### src/rtl/sara.sv
// Segmented approximate/reconfigurable adder: size-bit sum built from exact
// group_size-bit groups whose inter-group carries are ripple or speculated.
module sara_group #(
   parameter int group_size = 4
) (
   input  logic [group_size-1:0] a,
   input  logic [group_size-1:0] b,
   input  logic                  ci,
   output logic [group_size-1:0] s,
   output logic                  co
);
   assign {co, s} = a + b + {{group_size{1'b0}}, ci};
endmodule

module sara #(
   parameter int size       = 16,
   parameter int group_size = 4,
   localparam int G         = size / group_size
) (
   input  logic            clk,
   input  logic            rst_n,
   input  logic [size:1]   a,
   input  logic [size:1]   b,
   input  logic            cin,
   input  logic [G:1]      select,
   output logic [size:1]   sum,
   output logic            cout
);
   logic [G:1]                 ci;
   logic [G:1]                 c;
   logic [G:1][group_size-1:0] gs;

   // Group 1 always takes cin, so its select bit carries no meaning.
   logic unused_sel;
   assign unused_sel = select[1];
   assign ci[1] = cin;

   for (genvar k = 1; k <= G; k++) begin : g_grp
      if (k > 1) begin : g_ci
         // Speculated carry is the generate bit of the lower group's MSB.
         assign ci[k] = select[k] ? c[k-1]
                                  : (a[(k-1)*group_size] & b[(k-1)*group_size]);
      end
      sara_group #(.group_size(group_size)) u_grp (
         .a  (a[k*group_size -: group_size]),
         .b  (b[k*group_size -: group_size]),
         .ci (ci[k]),
         .s  (gs[k]),
         .co (c[k])
      );
   end

   always_ff @(posedge clk or negedge rst_n) begin
      if (!rst_n) begin
         sum  <= '0;
         cout <= 1'b0;
      end else begin
         sum  <= gs;
         cout <= c[G];
      end
   end
endmodule

### config.mk
export PLATFORM = ihp-sg13g2
export DESIGN_NAME = sara
export DESIGN_NICKNAME = d
export VERILOG_FILES = /design/src/rtl/sara.sv
export SDC_FILE = /design/constraint.sdc
export NUM_CORES = 1
export LEC_CHECK = 0
export ABC_CLOCK_PERIOD_IN_PS = 3800
export BUFFER_PORTS_ARGS = -buffer_cell sg13g2_buf_4
export CAP_MARGIN = 40
export CORE_MARGIN = 17
export CORE_UTILIZATION = 54
export DETAILED_ROUTE_END_ITERATION = 12
export PLACE_DENSITY = 0.87
export SLEW_MARGIN = 20
export SYNTH_ARGS = -nofsm -noshare
export SYNTH_HDL_FRONTEND = slang
export SYNTH_SLANG_ARGS = --single-unit
### constraint.sdc
create_clock -name clk -period 3.8 [get_ports clk]
set_input_delay 0.57 -clock clk [delete_from_list [all_inputs] [get_ports clk]]
set_output_delay 0.57 -clock clk [all_outputs]
set_load 0.01 [all_outputs]
=== Yosys cells after proc, flatten, opt, wreduce, memory -nomap -nowiden ===
Index checks and enable logic that the tools add are counted.

* Register bits: 17
* Bits of input ports: 39
* Output and inout bits: 17
* Word-level logic and storage cells: 16

* Add/sub/neg operators: 8
* Muxes and demuxes: 3
* Bitwise gates (word level): 3

{| class="wikitable"
|+ Operator list
! cell !! count
|-
| adder 4 x 4 -> 5 bit || 4
|-
| adder 5 x 1 -> 5 bit || 4
|-
| AND 1 bit || 3
|-
| 2-to-1 mux 1 bit || 3
|}

=== Logic depth before layout (Yosys ltp) ===
Gate-level depths: netlist of the first run.

* Depth after elaboration: 8
* Depth in mapped cells: 10
* Gate-level depth less buffers: 10

=== Modules after synthesis ===
From an unflattened synthesis of the first run, not the netlist that was laid out.

* Cells, all modules: 110
* Area, all modules: 1,886.8 um^2

{| class="wikitable"
|+ Modules (own cells, without submodules)
! module !! times used !! cells an instance !! area each (um^2)
|-
| sara_group || 4 || 21 || 243.1
|-
| sara || 1 || 26 || 914.5
|}

=== Worst setup path before layout of the first run ===
Ideal clock, no wire load.

* Kind: input port to flip-flop
* Start point: input b[4] (netlist name)
* End point: register sum[14] (netlist name)
* Setup time: 0.126 ns
* Data arrival time: 1.774 ns
* Setup slack: 1.900 ns
* Cell stages on the path: 10
* Path buffers: 0
* Path through: a22oi_1 -> nand3b_1 -> a21oi_2 -> nor3_1 -> nor4_2 -> a21o_2 -> nand4_1 -> a21o_1 -> o21ai_1 -> xnor2_1

* Longest elaborated chain between the ends: 8

{| class="wikitable"
|+ RTL lines
! item !! RTL line !! text
|-
| start, declared || 23 || <nowiki>input logic [size:1] b,</nowiki>
|-
| adder 4 x 4 -> 5 bit || 12 || <nowiki>assign {co, s} = a + b + {{group_size{1'b0}}, ci};</nowiki>
|-
| adder 5 x 1 -> 5 bit || 12 ||
|-
| 2-to-1 mux 1 bit (*) || 41 || <nowiki>assign ci[k] = select[k] ? c[k-1]</nowiki>
|-
| adder 5 x 1 -> 5 bit (*) || 12 ||
|-
| 2-to-1 mux 1 bit (*) || 41 ||
|-
| adder 5 x 1 -> 5 bit (*) || 12 ||
|-
| 2-to-1 mux 1 bit (*) || 41 ||
|-
| adder 5 x 1 -> 5 bit (*) || 12 ||
|-
| via g_grp[4].u_grp.s[1] || 9 || <nowiki>output logic [group_size-1:0] s,</nowiki>
|-
| end signal, assigned || 58 || <nowiki>sum <= gs;</nowiki>
|-
| end, declared || 26 || <nowiki>output logic [size:1] sum,</nowiki>
|}

Mark *: on every way through the listed nets, which the timed path passes. The rest lies on a longest branch.

=== Worst setup path after layout of the first run ===
Same ends and word-level chain as after synthesis.

==> results of run 1 <==
[power groups by stage]
stage                     Combinational [uW]  Sequential (uW)  Clock (uW)
after floorplan                         51.4              298           0
after global placement                   140              291           0
after detailed placement                 145              292           0
after CTS                                145              288        69.7
after global routing                     156              290        77.6
final                                    145              288        68.6
[cells by family after synthesis]
logic type | Yosys count | share of synthesized area, %
DFF | 17 | 37.1
buffers and inverters | 7 | 1.70
and+or+nand+nor | 67 | 26.6
xor gates and xnor gates | 31 | 20.0
AOI/OAI and AO/OA | 31 | 14.5
[cell type report]
type	count	area [sq um]
Sequential cell	17	833
Clock buffer	5	45.4
Inverter	7	38.1
Clock inverter	3	16.3
Fill cell	163	757
Multi-Input combinational cell	129	1370
Timing Repair Buffer	56	798
[stage by stage]
step           total power (uW)  worst slack [ns]  hold slack, ns
2_1_floorplan               350              1.90           0.654
3_3_place_gp                432              1.67           0.729
3_5_place_dp                437              1.53           0.730
4_1_cts                     503              1.73           0.534
5_1_grt                     524              1.59           0.519
6_report                    502              1.72           0.536
[worst max-delay path by stage]
stage / start / end / slack, ns / depth (start not counted)
2_1_floorplan: b[4] / sum[14] / 1.90 / 10
3_3_place_gp: b[4] / sum[14] / 1.67 / 11
3_5_place_dp: b[4] / sum[14] / 1.53 / 11
4_1_cts: b[4] / sum[14] / 1.73 / 11
5_1_grt: b[4] / sum[14] / 1.59 / 11
6_report: b[4] / sum[14] / 1.72 / 11
[per-layer routing]
layer | up-vias | global-route usage, % | part of all wire (%)
Metal1 | 668 | - | -
Metal2 | 554 | 19.0 | 55
Metal3 | 49 | 10.1 | 40
Metal4 | 0 | 0.465 | 5.0
Metal5 | - | 0 | 0
[registers in the layout (all words and copies together), names as in the netlist]
signal	flops
sum	16
cout	1
[cell usage after synthesis (all sizes together)]
cell and count:
xnor2 24, nand2 19, dfrbpq 17, nor2 14, a21oi 11, a21o 9
nand3 9, nand4 8, o21ai 8, inv 7, xor2 7, nor3 4
a22oi 3, nand3b 3, and2 2, nand2b 2, nor4 2, and3 1
and4 1, nor2b 1, or2 1
==> summary.txt, run 1 <==
Run status
  – Status: finished, final reports clean

Finish
  – Final Cell Area: 3100 sq um
  – Utilization after layout: 80.4%
  – Share of cells above drive strength 1: 28.6%
  – Synth-to-Final Area Change: 38.3%
  – Fin cells: approximately 220
  – ANT cells: 0
  – Commonest non-fill, non-tap cells in the layout: 54 x buf_4, 24 x xnor2_1, 19 x nand2_1, 17 x dfrbpq_1, 14 x nor2_1
  – Final net count: around 260
  – Commonest non-fill, non-tap cell in the layout: buf_4

Timing
  – Final TNS setup: 0 ns
  – Pins over their fanout limit: 0
  – Max_slew headroom: 88.2%
  – Fmax: between 0.4 and 0.5 GHz
  – RSZ-0062 raised after global routing: no
  – Pins Over Slew Limit: 0
  – Fin. Hold Viols: 0
  – Finish-stage setup viols: 0
  – Tcrit/Tclk final: 54.7%
  – Slew at the pin closest to its max-slew limit: 0.295 ns
  – Fin crit period: 2.08 ns

Min path
  – Hold_sp: cin
  – Hold Path End: sum[1]
  – Hold path depth: 2
  – Class of the worst hold path: in2reg

Global routing
  – Vias in the first global route: between 1,000 and 1,500
  – Largest net degree at the start of global routing: 8
  – Initial antenna violation count: 0
  – First-pass GRT wire length: 7410 um
  – All-Layer GR Usage: 7.08%
  – Gr ovfl total: 0

Worst setup path
  – Buf/Inv on CP: 1
  – Worst path cell trace: buf_4 > a22oi_1 > nand3b_1 > a21oi_2 > nor3_1 > nor4_2 > a21o_1 > nand4_1 > a21o_1 > o21ai_1 > xnor2_1
  – Type of origin of the critical path: primary input
  – Arr. time, crit path: 2.14 ns
  – CP max-delay cell: nor4_2
  – CP required: approximately 3.9 ns
  – Worst stage delay on the critical path: 0.29 ns
  – Worst Setup Path Type: in2reg
  – CP most frequent cell: a21o_1
  – Worst path top cell family by delay: simple AND/OR/NAND/NOR gates
  – Crit Path Max Fanout: 6
  – Crit path capture type: register

Pwr
  – PD cells: ~160 nW/um^2
  – P_leak: roughly 0.073 uW
  – Maximum vdd ir drop: approximately 1100 uV
  – Switching pwr: 110 uW
  – Cell-internal power: 391 uW
  – Clock share of power: 13.7%
  – Combinational power share: 28.8%
  – Switching share of total power: a little over a fifth
  – Sequential share of power: 57.5%

Detailed routing
  – Vias per cell: roughly 5.9
  – Wl on Metal2: 2620 um
  – TritonRoute pass-1 iters: 4
  – DRT Wirelength: between 4000 and 5000 um
  – Initial DRC Count: 89
  – Antenna-violating nets left: 0
  – DR WL Metal4: 240 um
  – Metal3 WL: 1900 um
  – Residual DRC: 0
  – Vias: between 1,000 and 1,500
  – Avg WL per Cell: 22.0 um

Synth
  – Syn Nets: between 150 and 200
  – Most area-consuming cells after synthesis: dfrbpq_1 37%, xnor2_1 16%, nand2_1 6.1%
  – Seq/Total Area, Yosys: 37.1%
  – Post-Syn Instances: between 150 and 200
  – Post-Syn Area: between 2000 and 2500 sq um
  – Flops & latches, synth: 17
  – Synth cell types: 24
  – Top-area cell type share of the netlist area: 37.1%
  – Post-Syn Area per Cell: 14.7 sq um
  – Yosys warnings: 1
  – Area leader, netlist: dfrbpq_1

CTS
  – H-Tree Depth: 2
  – Number of buffers created by CTS: 5
  – Cts repair resizes: 0
  – Clock buffer depth: 2
  – Clock sink total: 17
  – Hold_buf cts: 0
  – Reg clk slew, reported paths: 0.05 ns
  – Setup Buffers After CTS: 0
  – CTS tree: done
  – Root buffer cell: buf_2

Placed design
  – Dpl cells: 209
  – Placed inst area: a little over 3000 sq um
  – Routability congestion estimate: 0.521
  – IO buf count: 54
  – DP Wirelength: 4080 um

Die
  – Width of the die: 98.5 um
  – Tap Count: 0
  – Row count: 16
  – Initial Util: 58.1%
  – DIE HEIGHT: 98.5 um
  – Die ar.: 9700 sq um
  – Num ports: 56
  – Core area: slightly below 4000 sq um

Flow run
  – Max-Cap Viols: 0
Note: power is estimated with default switching activity, not from simulation.
==> inputs of run 2 (changes only) <==
ABC_CLOCK_PERIOD_IN_PS = 1700   (was 3800)
CORE_ASPECT_RATIO = 1.2   (was default)
CORE_UTILIZATION = 45   (was 54)
PLACE_DENSITY = 0.77   (was 0.87)
clock period = 1.7 ns   (was 3.8 ns; I/O delays follow)
==> run 2 against run 1 <==
  * Worst hold slack got worse by 0.30 ns
  * Largest power group unchanged
  * Setup slack got worse by 1.6 ns
  * Cell count rose by 3.7%
  * Global-route usage fell by 0.66 points
  * Flip-flop and latch count did not move
==> summary.txt, run 2 (synthesis gave the netlist of run 1 again) <==
Die
  – DIE HEIGHT: roughly 110 um
  – Row count: 19
  – Num ports: 56
  – Core area: 4580 sq um
  – Width of the die: 98.5 um
  – Die ar.: 11,000 sq um
  – Tap Count: 0
  – Initial Util: 49.0%

CTS
  – CTS tree: done
  – H-Tree Depth: 2
  – Root buffer cell: buf_4
  – Cts repair resizes: 0
  – Clock sink total: 17
  – Setup Buffers After CTS: 0
  – Reg clk slew, reported paths: 0.04 ns
  – Hold_buf cts: 0
  – Clock buffer depth: 2
  – Number of buffers created by CTS: 5

Timing
  – Fmax: 0.635 GHz
  – RSZ-0062 raised after global routing: no
  – Pins over their fanout limit: 0
  – Pins Over Slew Limit: 0
  – Slew at the pin closest to its max-slew limit: 0.315 ns
  – Fin. Hold Viols: 0
  – Hold slack: 0.234 ns
  – Finish-stage setup viols: 0
  – Max_slew headroom: approximately 87%
  – Fin crit period: roughly 1.6 ns
  – Final TNS setup: 0 ns
  – Tcrit/Tclk final: between 90% and 100%

Finish
  – Fin cells: around 230
  – Synth-to-Final Area Change: 42.1%
  – Final Cell Area: 3190 sq um
  – Max reg flops: 16
  – ANT cells: 0
  – Layout fillers: 233
  – Share of cells above drive strength 1: 27.6%
  – Final net count: 263
  – Top reg by flops: sum
  – Commonest non-fill, non-tap cells in the layout: 59 x buf_4, 24 x xnor2_1, 19 x nand2_1, 17 x dfrbpq_1, 14 x nor2_1
  – Commonest non-fill, non-tap cell in the layout: buf_4
  – Biggest regs: sum x16, cout x1

Worst setup path
  – Worst path cell trace: buf_4 > xnor2_1 > nor4_1 > nand2_1 > nor3_1 > nor4_2 > a21o_2 > nand4_1 > nand3_1 > o21ai_1 > and4_1
  – Arr. time, crit path: about 1.6 ns
  – Type of origin of the critical path: primary input
  – CP max-delay cell: nor4_1
  – Worst Setup Path Type: in2reg
  – CP required: 1.76 ns
  – Crit path capture type: register
  – Worst stage delay on the critical path: 0.31 ns
  – Crit Path Max Fanout: 4

Detailed routing
  – Initial DRC Count: 61
  – Metal3 WL: 1820 um
  – Wl on Metal2: 2790 um
  – DRT Wirelength: 4730 um
  – Vias per cell: 5.44
  – DR WL Metal4: ~100 um
  – TritonRoute pass-1 iters: 4
  – Antenna-violating nets left: 0
  – Avg WL per Cell: 21.0 um
  – Vias: ~1,200
  – Residual DRC: 0

Pwr
  – P_leak: 0.109 uW
  – Combinational power share: between 20 and 30%
  – Cell-internal power: 932 uW
  – Clock share of power: 17.0%
  – Sequential share of power: 55.2%
  – PD cells: 369 nW/um^2
  – Switching share of total power: between 20 and 25%
  – Switching pwr: 243 uW
  – Maximum vdd ir drop: 4710 uV

Min path
  – Hold path depth: 2
  – Hold Path End: sum[1]
  – Hold_sp: cin
  – Class of the worst hold path: in2reg

Global routing
  – Gr ovfl total: 0
  – Initial antenna violation count: 0
  – All-Layer GR Usage: 6.43%
  – Vias in the first global route: 1,243
  – First-pass GRT wire length: 7730 um
  – Largest net degree at the start of global routing: 9

Placed design
  – DP Wirelength: 4110 um
  – Placed inst area: 3100 sq um
  – Dpl cells: 217
  – Routability congestion estimate: 0.482
  – IO buf count: 54

Run status
  – Status: finished, final reports clean

Flow run
  – Max-Cap Viols: 0
-- run 2: cell types whose count changed in the layout (fill, tap and decap cells not counted) --
cell   previous run  this run
buf_1             2        10
buf_2             5         0
buf_4            54        59
-- run 2: area by class of cell --
| cell class | instances | area [sq um] | share of cell area, % |
|---|---|---|---|
| Sequential cell | 17 | 833 | 26.1 |
| Clock buffer | 5 | 72.6 | 2.28 |
| Inverter | 7 | 38.1 | 1.19 |
| Multi-Input combinational cell | 129 | 1370 | 43.1 |
| Clock inverter | 3 | 16.3 | 0.512 |
| Timing Repair Buffer | 64 | 856 | 26.8 |
-- run 2: worst max-delay path by stage --
stage / endpoint / start / slack (ns) / cells past startpoint
floorplan: sum[14] / b[4] / 0.11 / 10
global placement: sum[16] / a[8] / 0.006 / 11
detailed placement: sum[16] / a[8] / -0.06 / 11
CTS: sum[14] / b[4] / 0.13 / 11
global route: sum[14] / a[5] / 0.01 / 11
finish: sum[16] / a[8] / 0.12 / 11
-- run 2: power by group through the flow --
stage	Sequential, uW	Clock (uW)	Combinational (uW)
after floorplan	667	0	115
after global placement	654	0	320
after detailed placement	654	0	329
after CTS	649	206	330
after global routing	653	224	357
final	649	200	327
-- run 2: metrics by stage --
step	total power, uW	worst slack, ns	utilization [%]
6_report	1180	0.125	69.6
3_5_place_dp	983	-0.0598	67.6
2_1_floorplan	782	0.115	-
5_1_grt	1230	0.0104	69.6
4_1_cts	1190	0.126	69.6
3_3_place_gp	974	0.00577	67.6
-- run 2: metal layers --
layer	up-vias	part of all wire, %	global-route usage, %
Metal1	688	-	-
Metal2	515	59	18.0
Metal3	19	38	8.75
Metal4	2	2.2	0
Metal5	-	0.36	0
-- run 2: critical path: cells and delay by family --
kind / cells / cell delay (ns)
xor+xnor: 1 / 0.11
compound gates: 2 / 0.23
buf+inv: 1 / 0.06
simple gates: 7 / 0.99
